## src/rtl/output_unloader.sv

```systemverilog
// -----------------------------------------------------------------------------
// output_unloader
//
// Reads the finished image back out of the output memory and serialises it
// onto a pixel stream. A start request unloads output_mem_depth words from
// address 0 upward. Each word is split into PIX_PER_WORD pixels, least
// significant byte first.
//
// Per word the sequence is FETCH, WAIT, then PIX_PER_WORD transfers.
// FETCH presents the address. WAIT catches the read data, which the memory
// returns one cycle later. There is no prefetch: each word costs two idle
// cycles on the stream.
//
// Ports
//   clock             system clock, rising edge
//   reset             asynchronous active-high reset
//   start_pulse       one-cycle unload request (ignored unless idle)
//   output_mem_depth  words to unload, sampled with start_pulse
//   output_mem_raddr  registered read address to the output memory
//   output_mem_rdata  read data, valid one cycle after the address
//   pixel_data        current pixel
//   pixel_valid       pixel_data is valid
//   pixel_ready       downstream accepts the pixel
//   pixel_last        final pixel of the image
//   busy              unload in progress
//   done_pulse        one-cycle completion strobe
//   depth_fault       sticky: a start asked for more than 2**ADDR_W words
//   checksum          (OUTPUT_UNLOADER_CHECKSUM_EN only) modulo-2^16 sum of
//                     every pixel transferred since the last start
//
// Optional feature macro: OUTPUT_UNLOADER_CHECKSUM_EN
// -----------------------------------------------------------------------------
module output_unloader #(
    parameter int WORD_W = 128,
    parameter int PIX_W  = 8,
    parameter int ADDR_W = 16
) (
    input  logic              clock,
    input  logic              reset,
    input  logic              start_pulse,
    input  logic [ADDR_W:0]   output_mem_depth,
    output logic [ADDR_W-1:0] output_mem_raddr,
    input  logic [WORD_W-1:0] output_mem_rdata,
    output logic [PIX_W-1:0]  pixel_data,
    output logic              pixel_valid,
    input  logic              pixel_ready,
    output logic              pixel_last,
    output logic              busy,
    output logic              done_pulse,
`ifdef OUTPUT_UNLOADER_CHECKSUM_EN
    output logic [15:0]       checksum,
`endif
    output logic              depth_fault
);

    localparam int PIX_PER_WORD = WORD_W / PIX_W;
    localparam int BYTE_W       = $clog2(PIX_PER_WORD);

    localparam logic [BYTE_W-1:0] LAST_BYTE = BYTE_W'(PIX_PER_WORD - 1);
    // Largest legal depth: every address from 0 to all-ones exactly once.
    localparam logic [ADDR_W:0]   MAX_DEPTH = {1'b1, {ADDR_W{1'b0}}};

    typedef enum logic [2:0] {
        S_IDLE,
        S_FETCH,
        S_WAIT,
        S_STREAM,
        S_DONE
    } state_t;

    state_t              state_reg,    state_next;
    logic [ADDR_W-1:0]   raddr_reg,    raddr_next;
    logic [ADDR_W:0]     word_idx_reg, word_idx_next;
    logic [ADDR_W:0]     depth_reg,    depth_next;
    logic [BYTE_W-1:0]   byte_idx_reg, byte_idx_next;
    logic [WORD_W-1:0]   shift_reg,    shift_next;
    logic                done_reg,     done_next;
    logic                fault_reg,    fault_next;
`ifdef OUTPUT_UNLOADER_CHECKSUM_EN
    logic [15:0]         csum_reg,     csum_next;
`endif

    logic                last_word;
    logic                transfer;
    logic [ADDR_W:0]     word_idx_inc;

    assign last_word    = (word_idx_reg == depth_reg - 1'b1);
    assign transfer     = (state_reg == S_STREAM) && pixel_ready;
    assign word_idx_inc = word_idx_reg + 1'b1;

    always_comb begin
        state_next    = state_reg;
        raddr_next    = raddr_reg;
        word_idx_next = word_idx_reg;
        depth_next    = depth_reg;
        byte_idx_next = byte_idx_reg;
        shift_next    = shift_reg;
        done_next     = 1'b0;
        fault_next    = fault_reg;
`ifdef OUTPUT_UNLOADER_CHECKSUM_EN
        csum_next     = csum_reg;
`endif

        case (state_reg)
            S_IDLE: begin
                if (start_pulse) begin
`ifdef OUTPUT_UNLOADER_CHECKSUM_EN
                    csum_next = '0;
`endif
                    if (output_mem_depth == '0) begin
                        // Empty image: complete immediately, no reads.
                        done_next  = 1'b1;
                        fault_next = 1'b0;
                    end else if (output_mem_depth > MAX_DEPTH) begin
                        // Would wrap the address space: refuse, flag, finish.
                        done_next  = 1'b1;
                        fault_next = 1'b1;
                    end else begin
                        depth_next    = output_mem_depth;
                        word_idx_next = '0;
                        raddr_next    = '0;
                        fault_next    = 1'b0;
                        state_next    = S_FETCH;
                    end
                end
            end

            // The address was registered on the edge entering FETCH, so
            // the memory sees it for the whole of this cycle.
            S_FETCH: state_next = S_WAIT;

            S_WAIT: begin
                shift_next    = output_mem_rdata;
                byte_idx_next = '0;
                state_next    = S_STREAM;
            end

            S_STREAM: begin
                if (transfer) begin
                    shift_next    = shift_reg >> PIX_W;
                    byte_idx_next = byte_idx_reg + 1'b1;
`ifdef OUTPUT_UNLOADER_CHECKSUM_EN
                    csum_next     = csum_reg + 16'(shift_reg[PIX_W-1:0]);
`endif
                    if (byte_idx_reg == LAST_BYTE) begin
                        if (last_word) begin
                            done_next  = 1'b1;
                            state_next = S_DONE;
                        end else begin
                            word_idx_next = word_idx_inc;
                            raddr_next    = word_idx_inc[ADDR_W-1:0];
                            state_next    = S_FETCH;
                        end
                    end
                end
            end

            S_DONE: state_next = S_IDLE;

            default: state_next = S_IDLE;
        endcase
    end

    always_ff @(posedge clock or posedge reset) begin
        if (reset) begin
            state_reg    <= S_IDLE;
            raddr_reg    <= '0;
            word_idx_reg <= '0;
            depth_reg    <= '0;
            byte_idx_reg <= '0;
            shift_reg    <= '0;
            done_reg     <= 1'b0;
            fault_reg    <= 1'b0;
        end else begin
            state_reg    <= state_next;
            raddr_reg    <= raddr_next;
            word_idx_reg <= word_idx_next;
            depth_reg    <= depth_next;
            byte_idx_reg <= byte_idx_next;
            shift_reg    <= shift_next;
            done_reg     <= done_next;
            fault_reg    <= fault_next;
        end
    end

`ifdef OUTPUT_UNLOADER_CHECKSUM_EN
    always_ff @(posedge clock or posedge reset) begin
        if (reset) begin
            csum_reg <= '0;
        end else begin
            csum_reg <= csum_next;
        end
    end

    assign checksum = csum_reg;
`endif

    assign output_mem_raddr = raddr_reg;
    // The shift register only moves on a transfer, so data holds under
    // back-pressure and is all-zero whenever nothing is streaming.
    assign pixel_data       = shift_reg[PIX_W-1:0];
    assign pixel_valid      = (state_reg == S_STREAM);
    assign pixel_last       = (state_reg == S_STREAM) && (byte_idx_reg == LAST_BYTE) && last_word;
    assign busy             = (state_reg != S_IDLE);
    assign done_pulse       = done_reg;
    assign depth_fault      = fault_reg;

endmodule

```

## config.mk

```make
export PLATFORM = asap7
export DESIGN_NAME = output_unloader
export DESIGN_NICKNAME = d
export VERILOG_FILES = /design/src/rtl/output_unloader.sv
export SDC_FILE = /design/constraint.sdc
export NUM_CORES = 1
export LEC_CHECK = 0
export BUFFER_PORTS_ARGS = -buffer_cell BUFx2_ASAP7_75t_R
export CORE_UTILIZATION = 35
export CORNER = BC
export CTS_CLUSTER_SIZE = 28
export DETAILED_ROUTE_END_ITERATION = 10
export PLACE_DENSITY = 0.67
export SKIP_LAST_GASP = 1
export SYNTH_ARGS = -nofsm -noshare
export SYNTH_HDL_FRONTEND = slang
export SYNTH_SLANG_ARGS = --single-unit
```

## constraint.sdc

```tcl
# times in ps, capacitances in fF
create_clock -name clock -period 437 [get_ports clock]
set_input_delay 21.85 -clock clock [delete_from_list [all_inputs] [get_ports clock]]
set_output_delay 21.85 -clock clock [all_outputs]
set_load 3 [all_outputs]
```

## asap7_excerpts/config.mk

```make
# Excerpt of asap7/config.mk
# A value set with ?= is a default, which the design's own settings replace.
export DONT_USE_CELLS          = *x1p*_ASAP7* *xp*_ASAP7*
export DONT_USE_CELLS          += SDF* ICG*
export PLACE_DENSITY ?= 0.60
export MIN_ROUTING_LAYER       ?= M2
export MIN_CLK_ROUTING_LAYER   ?= M4
export MAX_ROUTING_LAYER       ?= M7
```

## asap7_excerpts/tech.lef

```lef
# Excerpt of asap7/lef/asap7_tech_1x_201209.lef
LAYER M1
  TYPE ROUTING ;
  DIRECTION VERTICAL ;
  PITCH 0.036 ;
  WIDTH 0.018 ;
END M1
LAYER M2
  TYPE ROUTING ;
  DIRECTION HORIZONTAL ;
  WIDTH 0.018 ;
  PITCH 0.045 0.036 ;
END M2
LAYER M3
  TYPE ROUTING ;
  DIRECTION VERTICAL ;
  PITCH 0.036 ;
  WIDTH 0.018 ;
END M3
LAYER M4
  TYPE ROUTING ;
  DIRECTION HORIZONTAL ;
  PITCH 0.048 ;
  WIDTH 0.024 ;
END M4
LAYER M5
  TYPE ROUTING ;
  DIRECTION VERTICAL ;
  PITCH 0.048 ;
  WIDTH 0.024 ;
END M5
LAYER M6
  TYPE ROUTING ;
  DIRECTION HORIZONTAL ;
  PITCH 0.064 ;
  WIDTH 0.032 ;
END M6
LAYER M7
  TYPE ROUTING ;
  DIRECTION VERTICAL ;
  PITCH 0.064 ;
  WIDTH 0.032 ;
  TYPE ROUTING ;
  DIRECTION VERTICAL ;
END M7
# Excerpt of asap7/lef/asap7sc7p5t_28_R_1x_220121a.lef
SITE asap7sc7p5t
  CLASS CORE ;
  SIZE 0.054 BY 0.270 ;
END asap7sc7p5t
```

## asap7_excerpts/setRC.tcl

```tcl
# Excerpt of asap7/setRC.tcl
# Resistance in kohm and capacitance in fF, per um of wire. Final timing uses extracted values instead.
set_layer_rc -layer M2 -resistance 4.62311E-02 -capacitance 1.84542E-01
set_layer_rc -layer M3 -resistance 3.63251E-02 -capacitance 1.53955E-01
set_layer_rc -layer M4 -resistance 2.03083E-02 -capacitance 1.89434E-01
set_layer_rc -layer M5 -resistance 1.93005E-02 -capacitance 1.71593E-01
set_layer_rc -layer M6 -resistance 1.18619E-02 -capacitance 1.76146E-01
set_layer_rc -layer M7 -resistance 1.25311E-02 -capacitance 1.47030E-01
set_wire_rc -signal -resistance 3.23151E-02 -capacitance 1.73323E-01
set_wire_rc -clock -resistance 5.13971E-02 -capacitance 1.44549E-01
```

## asap7_excerpts/cells.lib

```liberty
/* Excerpt of the cell library that the flow read, with its values unchanged. It holds, for a
   selection of cell families, the type with the most total area after synthesis of run 1. Some
   cells of the worst setup path after synthesis of run 1 are included. Delay tables are given for
   some arcs of that path. Units and nominal conditions, the same in each file, are given once.
   Everything else is left out. */
/* asap7/lib/NLDM/asap7sc7p5t_AO_RVT_FF_nldm_211120.lib.gz */
library (asap7sc7p5t_AO_RVT_FF_nldm_211120) {
  delay_model : table_lookup;
  capacitive_load_unit (1,ff);
  leakage_power_unit : "1pW";
  time_unit : "1ps";
  voltage_unit : "1V";
  input_threshold_pct_fall : 50;
  input_threshold_pct_rise : 50;
  nom_temperature : 0;
  nom_voltage : 0.77;
  output_threshold_pct_fall : 50;
  output_threshold_pct_rise : 50;
  slew_lower_threshold_pct_fall : 10;
  slew_lower_threshold_pct_rise : 10;
  slew_upper_threshold_pct_fall : 90;
  slew_upper_threshold_pct_rise : 90;
  operating_conditions (PVT_0P77V_0C) {
    process : 1;
    temperature : 0;
    voltage : 0.77;
  }
  cell (AOI21x1_ASAP7_75t_R) {
    area : 0.11664;
    leakage_power () {
      value : 80.7926;
    }
    pin (Y) {
      direction : output;
      function : "(!A1 * !B) + (!A2 * !B)";
    }
    pin (A1) {
      direction : input;
      capacitance : 1.23979;
    }
    pin (A2) {
      direction : input;
      capacitance : 1.08977;
    }
    pin (B) {
      direction : input;
      capacitance : 1.24162;
    }
  }
}
/* asap7/lib/NLDM/asap7sc7p5t_INVBUF_RVT_FF_nldm_220122.lib.gz */
library (asap7sc7p5t_INVBUF_RVT_FF_nldm_211120) {
  lu_table_template (delay_template_7x7_x1) {
    variable_1 : input_net_transition;
    variable_2 : total_output_net_capacitance;
  }
  cell (BUFx6f_ASAP7_75t_R) {
    area : 0.1458;
    pin (Y) {
      direction : output;
      function : "A";
      timing () {
        related_pin : "A";
        timing_sense : positive_unate;
        timing_type : combinational;
        cell_rise (delay_template_7x7_x1) {
          index_1 ("5, 10, 20, 40, 80, 160, 320");
          index_2 ("2.88, 5.76, 11.52, 23.04, 46.08, 92.16, 184.32");
          values ( \
            "11.1796, 12.8783, 15.8158, 21.211, 31.6714, 52.4367, 93.878", \
            "12.7552, 14.4453, 17.3573, 22.7503, 33.1754, 54.0266, 95.4381", \
            "15.2904, 17.0001, 19.9247, 25.3504, 35.7968, 56.5456, 97.9057", \
            "18.7636, 20.5212, 23.5191, 28.9429, 39.4394, 60.216, 101.649", \
            "23.2679, 25.1298, 28.2278, 33.6601, 44.03, 64.9119, 106.453", \
            "28.7549, 30.8306, 34.1025, 39.6278, 50.11, 70.8639, 112.367", \
            "34.8474, 37.2272, 40.9109, 46.8083, 57.3144, 77.7961, 119.399" \
          );
        }
      }
    }
    pin (A) {
      direction : input;
      capacitance : 1.33316;
    }
  }
}
/* asap7/lib/NLDM/asap7sc7p5t_OA_RVT_FF_nldm_211120.lib.gz */
library (asap7sc7p5t_OA_RVT_FF_nldm_211120) {
  cell (OA211x2_ASAP7_75t_R) {
    area : 0.11664;
    leakage_power () {
      value : 109.87;
    }
    pin (Y) {
      direction : output;
      function : "(A1 * B * C) + (A2 * B * C)";
    }
    pin (A1) {
      direction : input;
      capacitance : 0.541166;
    }
    pin (A2) {
      direction : input;
      capacitance : 0.570419;
    }
    pin (B) {
      direction : input;
      capacitance : 0.437017;
    }
    pin (C) {
      direction : input;
      capacitance : 0.447261;
    }
  }
}
/* asap7/lib/NLDM/asap7sc7p5t_SIMPLE_RVT_FF_nldm_211120.lib.gz */
library (asap7sc7p5t_SIMPLE_RVT_FF_nldm_250407) {
  lu_table_template (delay_template_7x7) {
    variable_1 : input_net_transition;
    variable_2 : total_output_net_capacitance;
  }
  cell (OR5x1_ASAP7_75t_R) {
    area : 0.11664;
    pin (Y) {
      direction : output;
      function : "(A) + (B) + (C) + (D) + (E)";
      timing () {
        related_pin : "E";
        timing_sense : positive_unate;
        timing_type : combinational;
        cell_rise (delay_template_7x7) {
          index_1 ("5, 10, 20, 40, 80, 160, 320");
          index_2 ("0.72, 1.44, 2.88, 5.76, 11.52, 23.04, 46.08");
          values ( \
            "14.5612, 16.9231, 21.1219, 28.9881, 44.2793, 74.5794, 134.974", \
            "16.1585, 18.5101, 22.705, 30.5741, 45.8699, 76.1621, 136.562", \
            "19.248, 21.5725, 25.7456, 33.582, 48.8742, 79.187, 139.608", \
            "23.8881, 26.2391, 30.4113, 38.2622, 53.5598, 83.8736, 144.279", \
            "29.9778, 32.4129, 36.6293, 44.398, 59.7533, 90.052, 150.474", \
            "37.6693, 40.3139, 44.6418, 52.4729, 67.7107, 98.0958, 158.602", \
            "47.0471, 50.035, 54.662, 62.6147, 77.8558, 108.184, 168.674" \
          );
        }
      }
    }
    pin (A) {
      direction : input;
      capacitance : 0.56734;
    }
    pin (B) {
      direction : input;
      capacitance : 0.522478;
    }
    pin (C) {
      direction : input;
      capacitance : 0.520474;
    }
    pin (D) {
      direction : input;
      capacitance : 0.52088;
    }
    pin (E) {
      direction : input;
      capacitance : 0.561649;
    }
  }
}
/* asap7/lib/NLDM/asap7sc7p5t_SEQ_RVT_FF_nldm_220123.lib */
library (asap7sc7p5t_SEQ_RVT_FF_nldm_220123) {
  cell (DFFASRHQNx1_ASAP7_75t_R) {
    area : 0.37908;
    leakage_power () {
      value : 190.671;
    }
    pin (QN) {
      direction : output;
      function : "IQN";
    }
    pin (CLK) {
      direction : input;
      capacitance : 0.503152;
    }
    pin (D) {
      direction : input;
      capacitance : 0.623429;
    }
    pin (RESETN) {
      direction : input;
      capacitance : 0.802909;
    }
    pin (SETN) {
      direction : input;
      capacitance : 1.16446;
    }
    ff (IQN,IQNN) {
      clear : "!SETN";
      clocked_on : "CLK";
      next_state : "!D";
      preset : "!RESETN";
    }
  }
}
```

# ---- Word level (Yosys, flattened, before mapping)
# Cells that the tools add are included.
dict set report word_totals {
  reg_bits 187
  input_bits 149
  out_inout_bits 29
  wordCells 71
}
dict set report classes {
  n_addsub 3
  magnitude_cmp 1
  n_eq_ne 11
  muxes 33
  n_bitwise 2
  reduce_logical 13
}
# operator n
set ops {}
lappend ops {{$pmux W128 S2} 1}
lappend ops {{$mux W128} 1}
lappend ops {{$mux W17} 6}
lappend ops {{$mux W16} 6}
lappend ops {{$pmux W17 S2} 1}
lappend ops {{$pmux W16 S2} 1}
lappend ops {{$mux W3} 6}
lappend ops {{$add A17 B1 Y17 const B} 1}
lappend ops {{$eq A17 B17 Y1} 1}
lappend ops {{$gt A17 B17 Y1 const B} 1}
lappend ops {{$logic_not A17 Y1} 1}
lappend ops {{$sub A17 B1 Y17 const B} 1}
lappend ops {{$pmux W3 S4} 1}
lappend ops {{$ne A2 B2 Y1 const B} 4}
lappend ops {{$pmux W4 S2} 1}
lappend ops {{$mux W1} 7}
lappend ops {{$reduce_and A7 Y1} 1}
lappend ops {{$eq A3 B2 Y1 const B} 2}
lappend ops {{$reduce_and A5 Y1} 1}
lappend ops {{$add A4 B1 Y4 const B} 1}
lappend ops {{$eq A4 B4 Y1 const B} 1}
lappend ops {{$mux W4} 1}
lappend ops {{$ne A2 B1 Y1 const B} 2}
lappend ops {{$reduce_and A2 Y1} 2}
lappend ops {{other kinds (8)} 12}

# ---- Longest topological paths before layout
# Gate-level depths: netlist of run 1.
dict set report logic_depth {
  ltp_word 6
  ltp_mapped 11
}

# ---- Worst setup path before layout of run 1
# No wires, ideal clock.
dict set report synth_path {
  path_type {flip-flop to flip-flop}
  startpoint {register depth_reg[1]}
  endpoint {register word_idx_reg[16]}
  t_arrival_ps 269.4
  t_required_ps 422.3
  setup_slack_ps 152.9
  path_stages_with_launch 11
  cell_sequence {DFFASRHQNx1 -> AND4x1 -> BUFx6f -> AND4x1 -> AND4x1 -> AO21x1 -> AND4x2 -> AND2x4 -> BUFx6f -> OR5x1 -> AO31x2}
}
dict set report synth_between {
  elab_chain_cells 4
}
# item line_no
set synth_lines {}
lappend synth_lines {{start: declaration} 74} ;# logic [ADDR_W:0] depth_reg, depth_next;
lappend synth_lines {{start signal: assignment} 178} ;# depth_reg <= depth_next;
lappend synth_lines {{$sub A17 B1 Y17} 87} ;# assign last_word = (word_idx_reg == depth_reg - 1'b1);
lappend synth_lines {{$eq A17 B17 Y1} 87}
lappend synth_lines {{$ne A2 B2 Y1 (no line)} n/a}
lappend synth_lines {{$reduce_and A7 Y1 (no line)} n/a}
lappend synth_lines {{end signal: assignment} 177} ;# word_idx_reg <= word_idx_next;
lappend synth_lines {{end: declaration} 73} ;# logic [ADDR_W:0] word_idx_reg, word_idx_next;
# No other way between the ends.
# A chain may end at the register's enable or synchronous reset.

# ---- Worst setup path after layout of run 1
dict set report layout_path {
  startpoint {register depth_reg[1]}
  endpoint {output pixel_last}
}
dict set report layout_between {
  elab_chain_cells 3
}
# item line_no
set layout_lines {}
lappend layout_lines {{$sub A17 B1 Y17} 87}
lappend layout_lines {{$eq A17 B17 Y1} 87}
lappend layout_lines {{$logic_and A1 B1 Y1} 203} ;# assign pixel_last = (state_reg == S_STREAM) && (byte_idx_reg == LAST_BYTE) && last_word;
lappend layout_lines {{end: declaration} 47} ;# output logic pixel_last,
# No other way between the ends.

# ---- Use of the excerpt's cells after synthesis of run 1
# lib_cell n area_um2
set synth_cells_by_type {}
lappend synth_cells_by_type {DFFASRHQNx1 171 64.823}
lappend synth_cells_by_type {AOI21x1 128 14.930}
lappend synth_cells_by_type {OA211x2 124 14.463}
lappend synth_cells_by_type {OR5x1 8 0.933}
lappend synth_cells_by_type {BUFx6f 4 0.583}
lappend synth_cells_by_type {{types not in the excerpt (35)} 507 44.892}
lappend synth_cells_by_type {total 942 140.624}

# ---- Cell delays on the worst setup path before layout of run 1
# No wires, ideal clock.
dict set report synth_launch {
  path_type {flip-flop to flip-flop}
  launch_clk_at_ps 0.0
}
# lib_cell pins edge_in_out in_slew_ps fanout output_load_fF arc_delay_ps out_arrival_ps
set synth_path_arcs {}
lappend synth_path_arcs {DFFASRHQNx1 {CLK to QN} {rise to rise} 0.0 6 4.53 50.3 50.3}
lappend synth_path_arcs {AND4x1 {B to Y} {rise to rise} 36.9 3 2.55 32.6 82.9}
lappend synth_path_arcs {BUFx6f {A to Y} {rise to rise} 21.7 10 8.13 18.5 101.4}
lappend synth_path_arcs {AND4x1 {A to Y} {rise to rise} 11.9 4 2.90 28.5 129.9}
lappend synth_path_arcs {AND4x1 {D to Y} {rise to rise} 23.2 1 0.62 23.0 152.9}
lappend synth_path_arcs {AO21x1 {A1 to Y} {rise to rise} 10.2 3 1.87 16.7 169.6}
lappend synth_path_arcs {AND4x2 {C to Y} {rise to rise} 14.3 2 3.30 31.4 201.0}
lappend synth_path_arcs {AND2x4 {B to Y} {rise to rise} 17.8 8 5.77 20.0 221.1}
lappend synth_path_arcs {BUFx6f {A to Y} {rise to rise} 12.9 10 6.48 15.5 236.6}
lappend synth_path_arcs {OR5x1 {E to Y} {rise to rise} 10.0 1 1.15 17.5 254.1}
lappend synth_path_arcs {AO31x2 {A3 to Y} {rise to rise} 10.6 1 0.62 15.2 269.4}
dict set report synth_path_end {
  t_arrival_ps 269.4
  t_required_ps 422.3
  setup_slack_ps 152.9
}

==> impl_metrics.json, run 1 <==
{
  "postLayoutCellArea_um2": 188,
  "clock_path_buffers": 2,
  "setup_tns_ps": 0,
  "cts_made_buffers": 17,
  "worstSetupStartpointType": "register",
  "grt_pass1_wl_mm": 5.20,
  "cpMostUsedCell": "AND4x1",
  "hp-class": "in2async",
  "pwr-share-comb_pct": 44.4,
  "drc": 0,
  "dieArea_um2": 486,
  "dr.pass1.iters": 6,
  "ios": 178,
  "crit_family": "simple AND/OR/NAND/NOR gates",
  "syn_area_per_cell_um2": 0.149,
  "yosys.area.top_type_share_pct": 46.1,
  "grt_pass1_vias": 10492,
  "totalWireLength_mm": 3.34,
  "syn_area_um2": 141,
  "fp.coreArea_um2": 394,
  "gp_congestion": 0.543,
  "cpMaxStageDelayCell": "DFFASRHQNx1",
  "cts_max_level": 4,
  "row_count": 73,
  "port_buffers": 177,
  "m2Wirelength_mm": 1.22,
  "grt-ovfl-total": 0,
  "drt_iter0_markers": 326,
  "post_drt_wl_per_cell_um": 1.96,
  "nNetsFinal": 1692,
  "grt_max_degree": 103,
  "critical_path_class": "reg2out",
  "ant_nets": 0,
  "synth-seq-area-share_pct": 46.1,
  "final-setup-viol-count": 0,
  "ff2ff_path_depth": 4,
  "critical_path_buf_inv_count": 1,
  "dpl_cell_area_um2": 159,
  "wl_m3_mm": 1.72,
  "largest_register_ffs": 128,
  "cp.arrival_ps": 351,
  "synth_seq_cells": 171,
  "drv_slew": 0,
  "antennaDiodeCount": 0,
  "synth_cell_types": 40,
  "synthTopCellsByArea": "DFFASRHQNx1, AOI21x1, OA211x2",
  "pwr_density_cell_mw_per_mm2": 16400,
  "total_power_mw": 3.08,
  "postSynthCellCount": 942,
  "power.share.switching_pct": 38.5,
  "fmax_mhz": 2680,
  "layout_common_cells": "BUFx2, DFFASRHQNx1, TIEHIx1",
  "async_flop_share_pct": 100,
  "slew_headroom_pct": 6.57,
  "tritoncts": "done",
  "cts_root_buf": "BUFx4",
  "vias": 11399,
  "drive_gt1_share_pct": 48.1,
  "cts_resized": 0,
  "min_period_ps": 372,
  "top_layer": "M5",
  "insertion_delay_ps": 67,
  "dieWidth_um": 22.0,
  "cap_violations": 0,
  "area_growth_pct": 33.6,
  "viasPerCell": 6.70,
  "yosysWarnings": 1,
  "worstPathRequired_ps": 415,
  "start_util_pct": 35.7,
  "tightest_slew_ps": 299,
  "synth_top_area_cell": "DFFASRHQNx1",
  "grt_setup_unrepaired": "false",
  "seqPwrFrac_pct": 39.4,
  "hold_viol": 0,
  "end_kind": "primary output",
  "setup_slack_ps": 64.5,
  "clk_pin_slew_ps": 13,
  "cp_max_fo": 12,
  "path_cells": "AND4x1 > AND4x1 > AND3x1 > OA21x2 > AND5x1 > AND4x1 > AND3x1 > BUFx2",
  "fillers": 1870,
  "clkSinkCount": 171,
  "crit_cells": 8,
  "dr_wl_m4_um": 281,
  "p_sw_mw": 1.19,
  "grt_usage_pct": 8.29,
  "post-route-period-util_pct": 85.2,
  "dp.final_hpwl_mm": 2.22,
  "ys.flop_type": "DFFASRHQNx1",
  "p_leak_nw": 99.6,
  "ir_drop_mv": 4.94,
  "outcome": "finished, final reports clean",
  "die_h_um": 22.0,
  "p_int_mw": 1.90,
  "place_ws_ps": 122,
  "critPathMaxStageDelay_ps": 56,
  "finalClockSkew_ps": 5.52,
  "p_clk_share_pct": 16.2,
  "mostFrequentLayoutCell": "BUFx2"
}
-- cells in the mapped netlist (11+ instances only) --
cell	count
NOR2x1	17
AO21x1	13
OA21x2	23
AND3x1	29
AND4x1	14
OR3x1	13
AOI21x1	128
OR4x1	11
AND2x2	11
OAI21x1	11
NAND2x1	144
DFFASRHQNx1	171
OA211x2	124
BUFx2	93
OR2x2	15
INVx1	52
-- cell type report --
cell class | instances | area (µm²) | share of cell area (%)
Timing Repair Buffer | 511 | 37.7 | 20.1
Clock buffer | 21 | 3.86 | 2.06
Tap cell | 146 | 4.26 | 2.27
Sequential cell | 171 | 64.8 | 34.5
Multi-Input combinational cell | 619 | 66.0 | 35.1
Tie cell | 171 | 7.48 | 3.98
Inverter | 52 | 2.30 | 1.23
Clock inverter | 11 | 1.46 | 0.776
-- per-layer routing --
| metal | up-vias | GRT usage (%) |
|---|---|---|
| M6 | 0 | 0 |
| M3 | 630 | 17.1 |
| M2 | 6325 | 18.6 |
| M7 | - | 0 |
| M5 | 0 | 2.48 |
| M4 | 101 | 2.33 |
| M1 | 4343 | - |
-- metrics by stage --
stage          util (%)  std cells  hold WS, ps
4_1_cts            46.8       1654        -14.9
2_1_floorplan         -       1112         23.3
3_3_place_gp       40.3       1345         37.3
3_5_place_dp       40.3       1345         37.7
6_report           47.7       1702         4.09
5_1_grt            47.7       1702        0.596
-- kinds of logic after synthesis --
family / count (synthesis) / share of synthesized area (%)
AOI/OAI and AO/OA: 318 / 26.1
xor gates and xnor gates: 19 / 2.17
adders and majority gates: 1 / 0.0933
buffers and inverters: 151 / 7.00
DFF: 171 / 46.1
other: 1 / 0.0311
and+or+nand+nor: 281 / 18.5
-- final timing paths --
kind                               startpoint             end  slack, ps
min in group clock                pixel_ready    state_reg[1]          4
worst max-delay path             depth_reg[1]      pixel_last         65
max in group asynchronous               reset   shift_reg[19]        294
worst min-delay path                    reset     depth_fault          4
worst max register to register   state_reg[0]  shift_reg[112]         83
worst min register to register  shift_reg[49]   shift_reg[49]         38
-- tightest hold or removal path, stage by stage --
cell,delay [ps]
BUFx2,10
BUFx2,12
BUFx2,12
BUFx2,13
INVx3,17
-- power groups by stage --
stage,clock (mW),combinational [mW],sequential [mW]
2_1_floorplan,0,1.20,1.18
3_3_place_gp,0,1.27,1.22
3_5_place_dp,0,1.28,1.23
4_1_cts,0.510,1.35,1.21
5_1_grt,0.526,1.44,1.23
6_report,0.500,1.37,1.21
-- timing repair --
action	in CTS	in global routing
hold buffers	277	48
setup buffers	0	0
endpoints found under the setup margin	0	0
hold endpoints to repair	191	24
Note: power is estimated with default switching activity, not from simulation.
==> run 2: changes to the inputs <==
==> constraint.sdc (replaced) <==
# times in ps, capacitances in fF
create_clock -name clock -period 480 [get_ports clock]
set_input_delay 24 -clock clock [delete_from_list [all_inputs] [get_ports clock]]
set_output_delay 24 -clock clock [all_outputs]
set_load 3 [all_outputs]
==> impl_metrics.json, run 2 (same netlist as run 1, synthesis figures left out) <==
{
  "place_ws_ps": 169,
  "hold_viol": 0,
  "antennaDiodeCount": 0,
  "vias": 11383,
  "min_period_ps": 379,
  "ios": 178,
  "crit_family": "simple AND/OR/NAND/NOR gates",
  "slew_headroom_pct": -2.36,
  "mostFrequentLayoutCell": "BUFx2",
  "row_count": 73,
  "cts_made_buffers": 17,
  "pwr-share-comb_pct": 44.6,
  "largest_register_ffs": 128,
  "clock_path_buffers": 2,
  "seqPwrFrac_pct": 38.8,
  "setup_tns_ps": 0,
  "pwr_density_cell_mw_per_mm2": 15200,
  "grt_max_degree": 104,
  "tightest_slew_ps": 328,
  "cpMostUsedCell": "AND4x1",
  "grt_setup_unrepaired": "false",
  "drc": 0,
  "cts_max_level": 4,
  "worstSetupStartpointType": "register",
  "finalHoldWorstSlack_ps": 3.88,
  "area_growth_pct": 33.4,
  "outcome": "finished, violations left",
  "viasPerCell": 6.72,
  "cp_max_fo": 12,
  "totalWireLength_mm": 3.35,
  "finalClockSkew_ps": 4.92,
  "final-setup-viol-count": 0,
  "port_buffers": 177,
  "cap_violations": 0,
  "dieWidth_um": 22.0,
  "violations": "max-slew violations",
  "dr.pass1.iters": 4,
  "die_h_um": 22.0,
  "clkSinkCount": 171,
  "drt_iter0_markers": 366,
  "grt_usage_pct": 8.32,
  "p_leak_nw": 99.2,
  "cpMaxStageDelayCell": "DFFASRHQNx1",
  "tritoncts": "done",
  "cp.arrival_ps": 355,
  "ant_nets": 0,
  "gp_congestion": 0.545,
  "clk_pin_slew_ps": 14,
  "power.share.switching_pct": 38.3,
  "setup_slack_ps": 101,
  "drive_gt1_share_pct": 47.8,
  "path_cells": "AND4x1 > AND4x1 > AND3x1 > OA21x2 > AND5x1 > AND4x1 > AND3x1 > BUFx2",
  "critical_path_buf_inv_count": 1,
  "start_util_pct": 35.7,
  "grt_pass1_wl_mm": 5.24,
  "cts_root_buf": "BUFx4",
  "fmax_mhz": 2640,
  "post_drt_wl_per_cell_um": 1.98,
  "end_kind": "primary output",
  "p_sw_mw": 1.09,
  "dieArea_um2": 486,
  "instances_no_fill": 1694,
  "grt_pass1_vias": 10570,
  "layout_common_cells": "BUFx2, DFFASRHQNx1, TIEHIx1",
  "post-route-period-util_pct": 79.0,
  "critical_path_class": "reg2out",
  "p_int_mw": 1.76,
  "post-cts-setup-buffers": 0,
  "worstPathRequired_ps": 456,
  "dp.final_hpwl_mm": 2.21,
  "nNetsFinal": 1684,
  "p_clk_share_pct": 16.7,
  "placed_cells": 1343,
  "critPathMaxStageDelay_ps": 56,
  "ir_drop_mv": 4.40,
  "drv_slew": 25,
  "hp-class": "in2reg",
  "insertion_delay_ps": 65,
  "grt-ovfl-total": 0,
  "fp.coreArea_um2": 394
}
## run 2: per-layer routing
layer	share of wire [%]	wire, µm	vias to the layer above	track usage [%]
M7	0	0	-	0
M6	0	0	0	0
M5	3.2	108	0	2.25
M4	8.9	298	113	2.59
M3	51	1720	616	17.3
M2	36	1220	6327	18.4
M1	-	-	4327	-
## run 2: stage by stage
| stage | utilization (%) | cell area (µm²) | power (mW) |
|---|---|---|---|
| 2_1_floorplan | - | 148 | 2.17 |
| 3_3_place_gp | 40.3 | 159 | 2.28 |
| 3_5_place_dp | 40.3 | 159 | 2.29 |
| 4_1_cts | 46.9 | 185 | 2.83 |
| 5_1_grt | 47.6 | 188 | 2.94 |
| 6_report | 47.6 | 188 | 2.85 |
## run 2: final cells by class
cell class,instances,area [µm²]
repair buffers,503,37.0
well taps,146,4.26
flip-flops and latches,171,64.8
fillers,1905,206
inverters,52,2.30
clock buffers,19,3.83
clock inverters,13,1.91
multi-input cells,619,66.0
tie cells,171,7.48
## run 2: worst paths after layout
| check | start | to | slack, ps | cells after the start |
|---|---|---|---|---|
| worst max-delay path | depth_reg[1] | pixel_last | 101 | 8 |
| worst min-delay path | output_mem_rdata[79] | shift_reg[79] | 4 | 5 |
| worst max register to register | state_reg[0] | shift_reg[112] | 114 | 4 |
| worst min register to register | shift_reg[61] | shift_reg[61] | 38 | 1 |
| max in group asynchronous | reset | shift_reg[58] | 364 | 6 |
| min in group asynchronous | reset | shift_reg[118] | 4 | 5 |
## run 2: power groups by stage
stage / Sequential [mW] / Combinational, mW / Clock (mW)
after detailed placement: 1.12 / 1.17 / 0
final: 1.10 / 1.27 / 0.475
after floorplan: 1.07 / 1.10 / 0
after global placement: 1.12 / 1.16 / 0
after CTS: 1.11 / 1.24 / 0.484
after global routing: 1.12 / 1.32 / 0.499
## run 2: repair_timing
action,4_1_cts,5_1_grt
hold buffers,277,42
gates resized for setup,0,0
endpoints found under the setup margin,0,0
hold endpoints to repair,190,23
## run 2: worst reg2reg max path, stage delays in order, from the launching register on
cell and delay (ps):
DFFASRHQNx1 73, OR3x4 63, BUFx6f 70, OA211x2 132, AOI21x1 11
==> run 3: changes to the inputs <==
--- a/config.mk
+++ b/config.mk
@@ -5,12 +5,13 @@
 export SDC_FILE = /design/constraint.sdc
 export NUM_CORES = 1
 export LEC_CHECK = 0
+export ABC_AREA = 1
 export BUFFER_PORTS_ARGS = -buffer_cell BUFx2_ASAP7_75t_R
 export CORE_UTILIZATION = 35
 export CORNER = BC
 export CTS_CLUSTER_SIZE = 28
 export DETAILED_ROUTE_END_ITERATION = 10
-export PLACE_DENSITY = 0.67
+export PLACE_DENSITY = 0.69
 export SKIP_LAST_GASP = 1
 export SYNTH_ARGS = -nofsm -noshare
 export SYNTH_HDL_FRONTEND = slang
==> constraint.sdc (replaced) <==
# times in ps, capacitances in fF
create_clock -name clock -period 340 [get_ports clock]
set_input_delay 17 -clock clock [delete_from_list [all_inputs] [get_ports clock]]
set_output_delay 17 -clock clock [all_outputs]
set_load 3 [all_outputs]
==> impl_metrics.json, run 3 <==
{
  "outcome": "finished, final reports clean",
  "hp-class": "in2reg",
  "drv_slew": 0,
  "dpl_cell_area_um2": 168,
  "critical_path_class": "reg2reg",
  "synth_seq_cells": 171,
  "fp.coreArea_um2": 416,
  "port_buffers": 177,
  "cts_max_level": 4,
  "setup_slack_ps": 1.79,
  "grt_pass1_vias": 11318,
  "end_kind": "register",
  "synth_common_cells": "AO21x1, DFFASRHQNx1, INVx1, OA21x2, BUFx2",
  "tightest_slew_ps": 190,
  "fillers": 1914,
  "yosysWarnings": 1,
  "finalClockSkew_ps": 4.56,
  "dieWidth_um": 22.6,
  "cp_max_fo": 95,
  "grt_max_degree": 131,
  "yosys.area_share.simple_pct": 15.7,
  "syn_area_per_cell_um2": 0.134,
  "yosysMostFrequentCell": "AO21x1",
  "ff2ff_path_depth": 9,
  "grt_usage_pct": 8.47,
  "clk_pin_slew_ps": 14,
  "ant_nets": 0,
  "cp.arrival_ps": 390,
  "p_leak_nw": 105,
  "min_period_ps": 338,
  "synthTopCellsByArea": "DFFASRHQNx1, AO21x1, OA21x2",
  "dp.final_hpwl_mm": 2.32,
  "drt_iter0_markers": 253,
  "grt_setup_unrepaired": "true",
  "m2Wirelength_mm": 1.31,
  "final-setup-viol-count": 0,
  "slew_headroom_pct": 40.5,
  "synth_xor_area_share_pct": 3.47,
  "ir_drop_mv": 9.41,
  "synth_cell_types": 31,
  "die_h_um": 22.6,
  "utilization_pct": 49.7,
  "async_flop_share_pct": 100,
  "grt_pass1_wl_mm": 5.59,
  "vias": 12620,
  "tritoncts": "done",
  "synthAdderAreaFrac_pct": 0,
  "row_count": 75,
  "grt-ovfl-total": 0,
  "dr_wl_m4_um": 377,
  "dr.pass1.iters": 4,
  "worstSetupStartpointType": "register",
  "synth_comb_area_leader": "compound AO/OA/AOI/OAI gates",
  "ys.flop_type": "DFFASRHQNx1",
  "largest_register_ffs": 128,
  "hold_viol": 0,
  "synth-seq-area-share_pct": 43.7,
  "fmax_mhz": 2960,
  "synth_compound_area_share_pct": 27.3,
  "drive_gt1_share_pct": 47.4,
  "clkSinkCount": 171,
  "syn_area_um2": 148,
  "place_ws_ps": 48.5,
  "ios": 178,
  "drc": 0,
  "area_growth_pct": 39.3,
  "totalWireLength_mm": 3.69,
  "gp_congestion": 0.538,
  "clock_path_buffers": 2,
  "dieArea_um2": 510,
  "wl_m3_mm": 1.88,
  "mostFrequentLayoutCell": "BUFx2",
  "nNetsFinal": 2000,
  "post-route-period-util_pct": 99.5,
  "min_path_cells": 5,
  "antennaDiodeCount": 0,
  "layout_common_cells": "BUFx2, AO21x1, DFFASRHQNx1, TIEHIx1, INVx1",
  "postLayoutCellArea_um2": 207,
  "pwr_density_cell_mw_per_mm2": 25500,
  "yosys.area.top_type_share_pct": 43.7,
  "cts_root_buf": "BUFx4",
  "finalHoldWorstSlack_ps": 3.38,
  "worstPathRequired_ps": 392,
  "post_drt_wl_per_cell_um": 1.83,
  "start_util_pct": 35.7,
  "synth_top_area_cell": "DFFASRHQNx1",
  "insertion_delay_ps": 66,
  "instances_no_fill": 2014,
  "placed_cells": 1530,
  "cap_violations": 0,
  "cts_made_buffers": 17,
  "viasPerCell": 6.27,
  "postSynthCellCount": 1111
}
-- run 3: changes by cell type in the layout (fill, tap and decap cells not counted), moves of 14 or more --
cell	delta
OR2x2	-15
OA21x2	+89
INVx1	+107
BUFx2	+128
AO21x1	+253
NAND2x2	+30
OAI21x1	+17
AND4x1	-14
NOR2x1	+66
NAND2x1	-107
OA211x2	-124
AOI21x1	-118
-- run 3: what timing repair did --
item                       4_1_cts  5_1_grt
hold buffers                   313      134
setup buffers                    0        4
setup endpoints to repair        0       31
hold endpoints to repair       187       66
gates resized for setup          0        0
-- run 3: kinds of logic (layout without fill, tap and decap cells) --
family / count (synthesis) / after routing
AND/OR/NAND/NOR: 223 / 223
XOR/XNOR: 32 / 32
flip-flops: 171 / 171
AO/OA/AOI/OAI: 427 / 427
buffers and inverters: 257 / 840
other: 1 / 171
-- run 3: final timing paths --
path                                      start            end  slack (ps)
setup reg to reg                   state_reg[1]  shift_reg[62]           2
min in group asynchronous                 reset  shift_reg[60]          10
hold / removal             output_mem_rdata[68]  shift_reg[68]           3
setup / recovery                   state_reg[1]  shift_reg[62]           2
max in group asynchronous                 reset  shift_reg[96]         274
hold reg to reg                   shift_reg[84]  shift_reg[84]          49
-- run 3: worst max-delay path, cell delays in order, from the launching register on --
cell,delay (ps)
DFFASRHQNx1,51
NOR2x1,13
AND2x2,39
INVx3,25
BUFx6f,24
BUFx16f,30
NOR2x1,20
AO21x1,15
BUFx2,14
AO21x1,12
-- run 3: per-stage QoR --
stage	TNS, ps	power [mW]
final	0	5.28
after global routing	-9.38	5.46
after CTS	0	5.10
after detailed placement	0	4.07
after global placement	0	4.05
after floorplan	0	3.89
-- run 3: area by class of cell --
type	instances	area (µm²)	area share, %
Clock inverter	12	1.84	0.889
Inverter	163	7.25	3.51
Timing Repair Buffer	645	48.0	23.2
Tap cell	150	4.37	2.12
Multi-Input combinational cell	682	69.0	33.4
Sequential cell	171	64.8	31.4
Tie cell	171	7.48	3.62
Clock buffer	20	3.95	1.91
-- run 3: routing by layer --
metal | part of all wire, % | track usage, % | vias up
M7 | 0 | 0 | -
M2 | 35 | 19.2 | 6815
M1 | - | - | 4892
M6 | 0 | 0 | 0
M4 | 10 | 2.00 | 115
M5 | 3.4 | 2.66 | 0
M3 | 51 | 17.5 | 798
-- run 3: report_power, final --
group | total [mW] | switching, mW | internal (mW)
clock | 0.679 | 0.328 | 0.351
sequential | 1.46 | 0.187 | 1.27
combinational | 3.14 | 1.41 | 1.73
